### config.mk
export PLATFORM = asap7
export DESIGN_NAME = alu_share_arbiter
export DESIGN_NICKNAME = d
export VERILOG_FILES = /design/src/rtl/alu_share_arbiter.sv
export SDC_FILE = /design/constraint.sdc
export NUM_CORES = 1
export LEC_CHECK = 0
export BUFFER_PORTS_ARGS = -buffer_cell BUFx2_ASAP7_75t_R
export CAP_MARGIN = 10
export CORE_UTILIZATION = 45
export CORNER = BC
export DETAILED_ROUTE_END_ITERATION = 6
export PLACE_DENSITY = 0.88
export SETUP_SLACK_MARGIN = 20.0
export SLEW_MARGIN = 25
export SYNTH_ARGS = -nofsm -noshare
export SYNTH_HDL_FRONTEND = slang
export SYNTH_SLANG_ARGS = --single-unit
### constraint.sdc
# times in ps, capacitances in fF
create_clock -name clk -period 220 [get_ports clk]
set_input_delay 22 -clock clk [delete_from_list [all_inputs] [get_ports clk]]
set_output_delay 22 -clock clk [all_outputs]
set_load 0.5 [all_outputs]
### src/rtl/alu_share_arbiter.sv
// Round-robin arbiter sharing one external ALU between two requesters, with a registered operand stage.
// Optional ALU_RESULT_REG_EN adds a result register (latency 2, one op per 2 cycles); default is pass-through.
module alu_share_arbiter #(
    parameter int WIDTH = 32
) (
    input  logic             clk,
    input  logic             rst_n,
    input  logic             req0_valid,
    output logic             req0_ready,
    input  logic [WIDTH-1:0] req0_a,
    input  logic [WIDTH-1:0] req0_b,
    input  logic [3:0]       req0_func,
    input  logic [2:0]       req0_aluop,
    input  logic             req1_valid,
    output logic             req1_ready,
    input  logic [WIDTH-1:0] req1_a,
    input  logic [WIDTH-1:0] req1_b,
    input  logic [3:0]       req1_func,
    input  logic [2:0]       req1_aluop,
    output logic [WIDTH-1:0] alu_dataA,
    output logic [WIDTH-1:0] alu_dataB,
    output logic [3:0]       alu_func,
    output logic [2:0]       alu_aluop,
    input  logic [WIDTH-1:0] alu_result,
    input  logic             alu_branch,
    output logic             rsp_valid,
    input  logic             rsp_ready,
    output logic             rsp_id,
    output logic [WIDTH-1:0] rsp_result,
    output logic             rsp_branch
);

    localparam logic [1:0] ST_IDLE = 2'd0;
    localparam logic [1:0] ST_HOLD = 2'd2;
`ifdef ALU_RESULT_REG_EN
    localparam logic [1:0] ST_EXEC = 2'd1;
`endif

    logic [1:0]       state_q, state_d;
    logic             last_grant_q, last_grant_d;
    logic [WIDTH-1:0] a_q, b_q;
    logic [3:0]       func_q;
    logic [2:0]       aluop_q;
    logic             id_q;

    logic slot_free, sel0, sel1, accept;

    always_comb begin
`ifdef ALU_RESULT_REG_EN
        slot_free = (state_q != ST_EXEC) && ((state_q != ST_HOLD) || rsp_ready);
`else
        slot_free = (state_q != ST_HOLD) || rsp_ready;
`endif
        // Requester 1 wins when alone, or in a contest when requester 0 was granted last.
        sel1   = req1_valid && (!req0_valid || !last_grant_q);
        sel0   = req0_valid && !sel1;
        accept = slot_free && (req0_valid || req1_valid);
    end

    assign req0_ready = slot_free && sel0;
    assign req1_ready = slot_free && sel1;

    always_comb begin
        state_d      = state_q;
        last_grant_d = accept ? sel1 : last_grant_q;
`ifdef ALU_RESULT_REG_EN
        if (state_q == ST_EXEC) begin
            state_d = ST_HOLD;
        end else if (slot_free) begin
            state_d = accept ? ST_EXEC : ST_IDLE;
        end
`else
        if (slot_free) begin
            state_d = accept ? ST_HOLD : ST_IDLE;
        end
`endif
    end

    always_ff @(posedge clk or negedge rst_n) begin
        if (!rst_n) begin
            state_q      <= ST_IDLE;
            last_grant_q <= 1'b1;
            a_q          <= '0;
            b_q          <= '0;
            func_q       <= '0;
            aluop_q      <= '0;
            id_q         <= 1'b0;
        end else begin
            state_q      <= state_d;
            last_grant_q <= last_grant_d;
            if (accept) begin
                a_q     <= sel1 ? req1_a     : req0_a;
                b_q     <= sel1 ? req1_b     : req0_b;
                func_q  <= sel1 ? req1_func  : req0_func;
                aluop_q <= sel1 ? req1_aluop : req0_aluop;
                id_q    <= sel1;
            end
        end
    end

    assign alu_dataA = a_q;
    assign alu_dataB = b_q;
    assign alu_func  = func_q;
    assign alu_aluop = aluop_q;
    assign rsp_valid = (state_q == ST_HOLD);

`ifdef ALU_RESULT_REG_EN
    logic [WIDTH-1:0] rsp_result_q;
    logic             rsp_branch_q, rsp_id_q;

    always_ff @(posedge clk or negedge rst_n) begin
        if (!rst_n) begin
            rsp_result_q <= '0;
            rsp_branch_q <= 1'b0;
            rsp_id_q     <= 1'b0;
        end else if (state_q == ST_EXEC) begin
            rsp_result_q <= alu_result;
            rsp_branch_q <= alu_branch;
            rsp_id_q     <= id_q;
        end
    end

    assign rsp_result = rsp_result_q;
    assign rsp_branch = rsp_branch_q;
    assign rsp_id     = rsp_id_q;
`else
    // Operands stay registered while HOLD, so the ALU output is stable enough to pass straight through.
    assign rsp_result = alu_result;
    assign rsp_branch = alu_branch;
    assign rsp_id     = id_q;
`endif

endmodule
=== Yosys cells after proc, flatten, opt, wreduce, memory -nomap -nowiden ===
Cells that the tools add are included.

* Eq/ne operators: 2
* Mux-type cells: 5
* Reductions and logical operators: 11

{| class="wikitable"
|+ Operators by type and width
! operator !! number
|-
| $mux 32 || 2
|-
| $logic_and 1x1->1 || 5
|-
| $mux 4 || 1
|-
| $logic_not 1->1 || 3
|-
| $logic_or 1x1->1 || 3
|-
| $mux 3 || 1
|-
| $eq 2x2->1 const B || 1
|-
| $mux 2 || 1
|-
| $ne 2x2->1 const B || 1
|}

* Flip-flop bits (word level): 75
* Input bits: 180
* Output and inout bits: 108
* Logic and storage cells: 25

=== Logic depth before layout (Yosys ltp) ===
Gate-level depths: netlist (run 1).

* Depth in word-level cells: 6
* Gate-level depth with buffers: 6
* Depth with buffers taken out: 4

=== Least setup slack after synthesis (run 1) ===
No wires, ideal clock.

* Path type: register to register
* From: register state_q[1]
* To: register aluop_q[0] (netlist: alu_aluop[0])
* Library setup time: 5.3 ps
* Arrival: 148.6 ps
* Required time: 214.7 ps
* Slack: 66.1 ps
* Stages on the path, launching flop included: 6
* Buffers on the path: 1
* Period minus slack after synthesis: 153.9 ps
* Cell sequence: DFFASRHQNx1 -> OR2x6 -> OAI21x1 -> BUFx6f -> AO21x1 -> OA22x2

* Longest elaborated chain between the ends: 3

{| class="wikitable"
|+ RTL lines
! element !! line !! text
|-
| start, declared || 39 || <nowiki>logic [1:0] state_q, state_d;</nowiki>
|-
| start signal, assigned || 89 || <nowiki>state_q <= state_d;</nowiki>
|-
| $ne 2x2->1 || 52 || <nowiki>slot_free = (state_q != ST_HOLD) || rsp_ready;</nowiki>
|-
| $logic_or 1x1->1 || 52 ||
|-
| $logic_and 1x1->1 || 57 || <nowiki>accept = slot_free && (req0_valid || req1_valid);</nowiki>
|-
| end signal, assigned || 95 || <nowiki>aluop_q <= sel1 ? req1_aluop : req0_aluop;</nowiki>
|-
| end, declared || 43 || <nowiki>logic [2:0] aluop_q;</nowiki>
|}

Every way passes these cells.
A chain may end at the register's enable or synchronous reset.

=== Worst setup path after layout (run 1) ===
* From: register last_grant_q
* To: register a_q[30] (netlist: alu_dataA[30])

* Longest elaborated chain between the ends: 4

{| class="wikitable"
|+ RTL lines
! element !! line !! text
|-
| start, declared || 40 || <nowiki>logic last_grant_q, last_grant_d;</nowiki>
|-
| start signal, assigned || 90 || <nowiki>last_grant_q <= last_grant_d;</nowiki>
|-
| $logic_not 1->1 || 55 || <nowiki>sel1 = req1_valid && (!req0_valid || !last_grant_q);</nowiki>
|-
| $logic_or 1x1->1 || 55 ||
|-
| $logic_and 1x1->1 || 55 ||
|-
| $mux 32 || 92 || <nowiki>a_q <= sel1 ? req1_a : req0_a;</nowiki>
|-
| end signal, assigned || 92 ||
|-
| end, declared || 41 || <nowiki>logic [WIDTH-1:0] a_q, b_q;</nowiki>
|}

Every way passes these cells.

==> results of run 1 <==
cells in the final DEF, fill, tap and decap left out:
cell,instances
DFFASRHQNx1,74
OAI21x1,2
OA22x2,71
INVx2,1
AND3x1,1
BUFx6f,5
AO21x1,74
TIEHIx1,74
INVx1,75
AND2x2,72
BUFx3,4
NAND3x1,1
BUFx2,233
OR2x6,1
BUFx4,9
BUFx8,2
OA21x2,2
flip-flops by register name, summed over array words and instances (netlist names):
name,count
state_q,1
alu_aluop,3
alu_dataB,32
rsp_id,1
last_grant_q,1
alu_func,4
alu_dataA,32
cell type report:
| type | instances | share of cell area, % |
|---|---|---|
| Inverter | 76 | 4.15 |
| Tie cell | 74 | 4.03 |
| Timing Repair Buffer | 240 | 22.3 |
| Multi-Input combinational cell | 224 | 29.8 |
| Sequential cell | 74 | 34.9 |
| Tap cell | 84 | 3.05 |
| Clock buffer | 13 | 1.76 |
stage by stage:
step / instances / utilization (%)
2_1_floorplan: 511 / -
3_3_place_gp: 761 / 59.6
3_5_place_dp: 761 / 59.6
4_1_cts: 780 / 61.0
5_1_grt: 785 / 61.3
6_report: 785 / 61.3
power by group:
group | internal, mW | switching, mW
clock | 0.150 | 0.159
combinational | 0.281 | 0.213
sequential | 0.550 | 0.0250
kinds of logic (layout without fill, tap and decap cells):
family / after synthesis / in the layout / share of synthesized area, %
flip-flops: 74 / 74 / 46.3
AO/OA/AOI/OAI: 148 / 149 / 28.3
other: 1 / 74 / 0.0722
AND/OR/NAND/NOR: 75 / 75 / 11.1
buffers and inverters: 140 / 329 / 14.3
repair_timing:
item / in CTS / in global routing
endpoints found under the setup margin: 0 / 22
endpoints found under the hold margin: 22 / 4
hold buffers: 6 / 4
metal layers:
metal / vias up / part of all wire, % / GRT usage (%)
M1: 1844 / - / -
M2: 2585 / 31 / 18.9
M3: 446 / 46 / 19.9
M4: 187 / 14 / 4.88
M5: 10 / 9.2 / 6.16
M6: 0 / 0.065 / 0.175
M7: - / 0 / 0
worst max-delay path, stage by stage (launching register included):
cell and delay, ps:
DFFASRHQNx1 44, INVx1 12, AO21x1 18, BUFx6f 23, AND2x2 27, OA22x2 17
worst paths after layout:
path | start | end | slack (ps) | cells after the start
max in group asynchronous | rst_n | alu_dataA[31] | 163 | 5
worst min-delay path | req0_b[4] | alu_dataB[4] | 3 | 3
worst max register to register | last_grant_q | alu_dataA[30] | 35 | 5
worst max-delay path | last_grant_q | alu_dataA[30] | 35 | 5
min in group asynchronous | rst_n | last_grant_q | 7 | 4
worst min register to register | rsp_id | rsp_id | 49 | 2
==> flow_summary.ini, run 1 <==
[sta]
hold_violations = 0
worstMarginPinSlew_ps = 108
finClkSkew_ps = 2.40
slew_headroom_pct = 66.3
rsz0062_at_grt = no
finalCriticalPeriod_ps = 185
drv_slew = 0
layout_setup_ws_ps = 34.7
finalSetupViolations = 0
fmax_mhz = 5400
fin_hold_ws_ps = 3.13
finalCritPeriodShare_pct = 84.2
timing.setup.tns_ps = 0

[power]
peakVddDrop_v = 0.00675
p_leak_nw = 38.0
power.density_mw_per_mm2 = 17100
power_mw = 1.38

[worst_setup_path]
crit_path_end_kind = flip-flop
crit_type = flip-flop to flip-flop
arrival_ps = 217
crit_fanout = 71
start_kind = flip-flop
crit_required_ps = 252

[logic_synthesis]
post_synth.cell_area_avg_sq_um = 0.138
ys_ff_latch = 74
ys_warn_count = 1
synth_ff_type = DFFASRHQNx1
ys_seq_area_share_pct = 46.3
yosysMostFrequentCell = INVx1
synthArstFlopShare_pct = 100
synth_cell_types = 15
synth_commonest_cells = INVx1, AO21x1, DFFASRHQNx1, AND2x2, OA22x2
synth_cells = 438
yosys.area.top_type_share_pct = 46.3
synth_top_cell_by_area = DFFASRHQNx1
synth_area_leaders = DFFASRHQNx1, OA22x2, AO21x1
synth.cell_area_sq_um = 60.6

[floorplan]
fp.dieW_um = 13.6
die_height_um = 13.6
core_area_sq_um = 131
io_pins = 288
initial_core_util_pct = 46.3
rows = 42
dieArea_sq_um = 185

[routing]
vias = 5072
firstDrtPassIters = 3
drt_wl_total_um = 1550
drc_errors = 0
antenna_left = 0
drt_iter0_drc = 132
wl_per_cell_um = 1.97
wl_m4_um = 216
vias_per_cell = 6.46
wl_m2_um = 477
wl_m3_um = 709

[final_layout]
area_growth_pct = 32.6
final_layout_size_suffix_gt1_share_pct = 57.1
seq_area_sq_um = 28.1
n_fill_cell = 645
diodes = 0
multiInputGateArea_sq_um = 24.0
layout.nets = 879
postLayoutCellArea_sq_um = 80.4

[global_routing]
grt_pass1_vias = 5123
grt_first_pass_wirelength_um = 2370
grt.overflow.total = 0
grt_use_total_pct = 10.1
grt_max_degree = 72

[flow_run]
maxCapViolCount = 0

[hold_path]
min_path_type = input pin to flip-flop

[clocking]
insertion_delay_ps = 45
numCtsBuffers = 9
clock_path_buffers = 2
cts_setup_buffers = 0
cts_tree = done
cts_sinks = 74
root_buffer = BUFx4
h-tree-depth = 3
ctsResizeCount = 0
clkTransAtPathRegs_ps = 17

[place]
dp_slack_ps = 26.0
hpwlAfterDp_um = 1180
dpl_cell_area_sq_um = 78.1
gp_congestion = 0.574
port-buffer-count = 221

[status]
outcome = completed
No activity file was read; power rests on OpenSTA's default activity.
==> inputs of run 2 (changes only) <==
ABC_AREA = 1   (was default)
CORE_UTILIZATION = 44   (was 45)
PLACE_DENSITY = 0.86   (was 0.88)
clock period = 170 ps   (was 220 ps; I/O delays follow)
==> flow_summary.ini, run 2 <==
[clocking]
numCtsBuffers = 9
cts_sinks = 74
root_buffer = BUFx4
h-tree-depth = 3
insertion_delay_ps = 46
cts_tree = done
clkTransAtPathRegs_ps = 17
clock_path_buffers = 2

[floorplan]
io_pins = 288
fp.dieW_um = 14.9
rows = 47
die_height_um = 14.9
initial_core_util_pct = 45.1
dieArea_sq_um = 223
core_area_sq_um = 163

[logic_synthesis]
yosysMostFrequentCell = OAI21x1
ys_warn_count = 1
synth_commonest_cells = OAI21x1, INVx1, DFFASRHQNx1, AND2x2, BUFx2
ys_ff_latch = 74
synth.cell_area_sq_um = 73.5
synth-compound-area-share_pct = 34.4
synth_top_cell_by_area = DFFASRHQNx1
synth_area_leaders = DFFASRHQNx1, OAI21x1, INVx1
synth-simple-area-share_pct = 9.30
synth_cells = 587
yosys.area.top_type_share_pct = 38.2
synthAdderAreaFrac_pct = 0
ys_seq_area_share_pct = 38.2
synth_cell_types = 15
synthXorXnorAreaFrac_pct = 0
synthArstFlopShare_pct = 100
synth_ff_type = DFFASRHQNx1
synth_comb_area_leader = compound AO/OA/AOI/OAI gates
post_synth.cell_area_avg_sq_um = 0.125

[final_layout]
seq_area_sq_um = 28.1
multiInputGateArea_sq_um = 32.9
area_growth_pct = 55.8
diodes = 0
n_fill_cell = 696
final_layout_size_suffix_gt1_share_pct = 52.9
layout_common_cells = BUFx2, OAI21x1, INVx1
layout.nets = 1266
final_common_cell = BUFx2
postLayoutCellArea_sq_um = 115

[place]
dpl_cell_area_sq_um = 92.2
hpwlAfterDp_um = 1310
port-buffer-count = 221
gp_congestion = 0.558

[worst_setup_path]
crit_path_end_kind = flip-flop
r2r_cells = 7
crit_type = flip-flop to flip-flop
crit_required_ps = 202
arrival_ps = 206
crit_fanout = 13
start_kind = flip-flop

[sta]
finClkSkew_ps = 1.92
drv_slew = 0
finalCritPeriodShare_pct = 102
rsz0062_at_grt = yes
finalSetupViolations = 41
worstMarginPinSlew_ps = 77.6
hold_violations = 0
layout_setup_ws_ps = -4.20
slew_headroom_pct = 75.7
timing.setup.tns_ps = -65.8
fmax_mhz = 5740
fin_hold_ws_ps = 3.18
finalCriticalPeriod_ps = 174

[global_routing]
grt.overflow.total = 0
grt_pass1_vias = 6962
grt_max_degree = 41
grt_first_pass_wirelength_um = 3260
grt_use_total_pct = 11.4

[routing]
vias_per_cell = 6.01
wl_per_cell_um = 1.87
antenna_left = 0
drt_iter0_drc = 104
drc_errors = 0
drt_wl_total_um = 2210
firstDrtPassIters = 4
vias = 7106

[power]
power.density_mw_per_mm2 = 18300
p_leak_nw = 57.9
power_mw = 2.10
peakVddDrop_v = 0.00675

[hold_path]
min_path_type = input pin to flip-flop
hold_path_depth = 5

[status]
outcome = finished, violations left
failed_checks = setup timing

[flow_run]
maxCapViolCount = 0
run 2: per-layer routing:
layer / track usage (%) / wire length [um] / vias up
M1: - / - / 2683
M5: 6.25 / 181 / 20
M4: 4.00 / 253 / 198
M6: 0.313 / 3 / 0
M2: 21.7 / 645 / 3653
M3: 23.8 / 1130 / 552
M7: 0 / 0 / -
run 2: stage by stage:
stage	util, %	worst slack, ps	cells
2_1_floorplan	-	14.1	660
3_3_place_gp	56.5	12.8	929
3_5_place_dp	56.5	9.58	929
4_1_cts	67.5	-3.93	1144
5_1_grt	70.2	-10.4	1182
6_report	70.2	-4.20	1182
run 2: final timing paths:
check                           endpoint  slack (ps)          from
max in group asynchronous  alu_dataA[12]         110         rst_n
min reg2reg                       rsp_id          40        rsp_id
max                        alu_dataA[11]          -4  last_grant_q
max reg2reg                alu_dataA[11]          -4  last_grant_q
min in group asynchronous   last_grant_q           5         rst_n
min                        alu_dataA[16]           3    req1_a[16]
run 2: critical path: stages, from the launching register on:
cell and delay [ps]:
DFFASRHQNx1 44, INVx1 10, AOI21x1 11, BUFx6f 17, BUFx3 23, BUFx6f 22
AND2x2 19, OAI21x1 9
run 2: area by class of cell:
class                      instances  share of cell area (%)
timing repair buffer             486                    34.7
multi-input combinational        293                    28.7
clock buffer                      13                    1.23
tap                               94                    2.39
sequential                        74                    24.5
tie                               74                    2.83
inverter                         148                    5.68
run 2: repair_timing:
action | 4_1_cts | 5_1_grt
hold buffers | 191 | 31
endpoints found under the setup margin | 74 | 76
pin swaps | 6 | 7
hold endpoints to repair | 95 | 31
cloned | 3 | 5
setup buffers | 8 | 2
gates resized for setup | 31 | 16
run 2: power by group:
group | leakage, nW | internal [mW] | switching (mW)
sequential | 8.63 | 0.681 | 0.0346
combinational | 48.2 | 0.479 | 0.493
clock | 1.08 | 0.194 | 0.215
total | 57.9 | 1.35 | 0.743
run 2: kinds of logic (layout without fill, tap and decap cells):
group           Yosys count  after routing
compound gates          217            217
buf+inv                 219            647
flops                    74             74
other cells               1             74
simple gates             76             76
==> inputs of run 3 (changes only) <==
CORE_MARGIN = 1.2   (was default)
==> flow_summary.ini, run 3 (same netlist as run 2, synthesis figures left out) <==
[clocking]
clkTransAtPathRegs_ps = 18
h-tree-depth = 3
root_buffer = BUFx4
cts_tree = done
numCtsBuffers = 9
cts_sinks = 74
clock_path_buffers = 2
insertion_delay_ps = 46

[final_layout]
final_common_cell = BUFx2
layout_common_cells = BUFx2, OAI21x1, INVx1
area_growth_pct = 61.8
layout.cells.non_filler = 1204
diodes = 0
final_layout_size_suffix_gt1_share_pct = 54.0
n_fill_cell = 670
seq_area_sq_um = 28.1
layout.nets = 1287
multiInputGateArea_sq_um = 32.7

[power]
peakVddDrop_v = 0.00600
intPower_mw = 1.39
power.density_mw_per_mm2 = 18100
power_mw = 2.15
seqPwrFrac_pct = 33.2
pwr-share-clk_pct = 18.6
power_switching_uw = 762
combinationalPowerShare_pct = 48.2
switching_share_pct = 35.4
p_leak_nw = 61.7

[worst_setup_path]
crit_required_ps = 153
crit_type = flip-flop to output port
path_cells = NOR2x2 -> NOR2x2 -> NAND2x2 -> INVx2 -> BUFx3
crit_fanout = 3
start_kind = flip-flop
rrSetupSlack_ps = -8
critPathSlowestCell = DFFASRHQNx1
arrival_ps = 162
critPathMostFrequentCell = NOR2x2
crit_path_end_kind = output port
cp_slowest_stage_delay_ps = 51

[floorplan]
rows = 47
core_area_sq_um = 163
dieArea_sq_um = 235
die_height_um = 15.3
initial_core_util_pct = 45.1
io_pins = 288
fp.dieW_um = 15.3

[sta]
fmax_mhz = 5580
drv_slew = 0
hold_violations = 0
worstMarginPinSlew_ps = 92.2
timing.setup.tns_ps = -120
fin_hold_ws_ps = 2.76
slew_headroom_pct = 71.2
rsz0062_at_grt = yes
finalCriticalPeriod_ps = 179
finalCritPeriodShare_pct = 105
finalSetupViolations = 38
finClkSkew_ps = 2.36
layout_setup_ws_ps = -9.28

[global_routing]
busiest_layer = M3
grt_pass1_vias = 6936
grt.overflow.total = 0
grt_first_pass_wirelength_um = 3330
use_m3_pct = 23.9
m2_usage_pct = 21.6
grt_use_total_pct = 11.3
grtUsagem4_pct = 4.53
grt_max_degree = 73

[routing]
antenna_left = 0
wl_per_cell_um = 1.98
vias = 7234
drc_errors = 0
drt_wl_total_um = 2380
firstDrtPassIters = 4
drt_iter0_drc = 189
wl_m3_um = 1220
wl_m4_um = 314
vias_per_cell = 6.01
wl_m2_um = 683

[hold_path]
min_path_type = input pin to flip-flop

[place]
gp_congestion = 0.556
hpwlAfterDp_um = 1320
port-buffer-count = 221
dp_slack_ps = 11.4
dp.cells = 930

[status]
outcome = finished, violations left
failed_checks = setup timing

[flow_run]
maxCapViolCount = 0
[run 3: cell types whose count changed in the layout (fill, tap and decap cells not counted), moves of 2 or more]
cell and delta:
AND2x4 -6, BUFx12f +15, BUFx6f +7, BUFx4f +2, AND2x2 +6, BUFx8 -2, BUFx3 +2, BUFx10 -3
[run 3: critical path, delay by kind of cell (launching register included)]
family        cells  cell delay [ps]
buf+inv           2               18
flops             1               51
simple gates      3               44
[run 3: cell type report]
class	count	share of cell area, %
Timing Repair Buffer	507	37.3
Multi-Input combinational cell	293	27.5
Sequential cell	74	23.6
Inverter	148	5.47
Tie cell	74	2.72
Tap cell	94	2.30
Clock buffer	14	1.16
[run 3: layer usage]
layer,vias to the layer above,part of all wire (%)
M5,26,6.3
M4,185,13
M3,568,51
M6,0,0.17
M7,-,0
M1,2725,-
M2,3730,29
[run 3: power groups by stage]
stage / combinational [mW] / sequential (mW) / clock [mW]
after floorplan: 0.533 / 0.724 / 0
after global placement: 0.766 / 0.726 / 0
after detailed placement: 0.773 / 0.728 / 0
after CTS: 0.912 / 0.714 / 0.403
after global routing: 1.08 / 0.719 / 0.421
final: 1.04 / 0.715 / 0.400
[run 3: worst paths after layout]
| check | startpoint | to | cells after the start |
|---|---|---|---|
| max in group asynchronous | rst_n | alu_dataA[31] | 5 |
| min in group asynchronous | rst_n | last_grant_q | 4 |
| min | req1_b[26] | alu_dataB[26] | 5 |
| min reg2reg | rsp_id | rsp_id | 1 |
| max reg2reg | state_q[1] | alu_dataA[19] | 7 |
| max | state_q[1] | req1_ready | 5 |
[run 3: stage by stage]
| step | utilization (%) | instance area, sq um |
|---|---|---|
| after detailed placement | 56.6 | 92.3 |
| after global placement | 56.6 | 92.3 |
| after floorplan | - | 76.7 |
| after global routing | 72.9 | 119 |
| after CTS | 67.8 | 111 |
| final | 72.9 | 119 |
[run 3: what timing repair did]
item,in CTS,in global routing
endpoints found under the setup margin,74,76
gates resized for setup,27,74
setup buffers,10,11
gates cloned,5,14
hold endpoints to repair,92,27
pin swaps,6,8
hold buffers,193,27
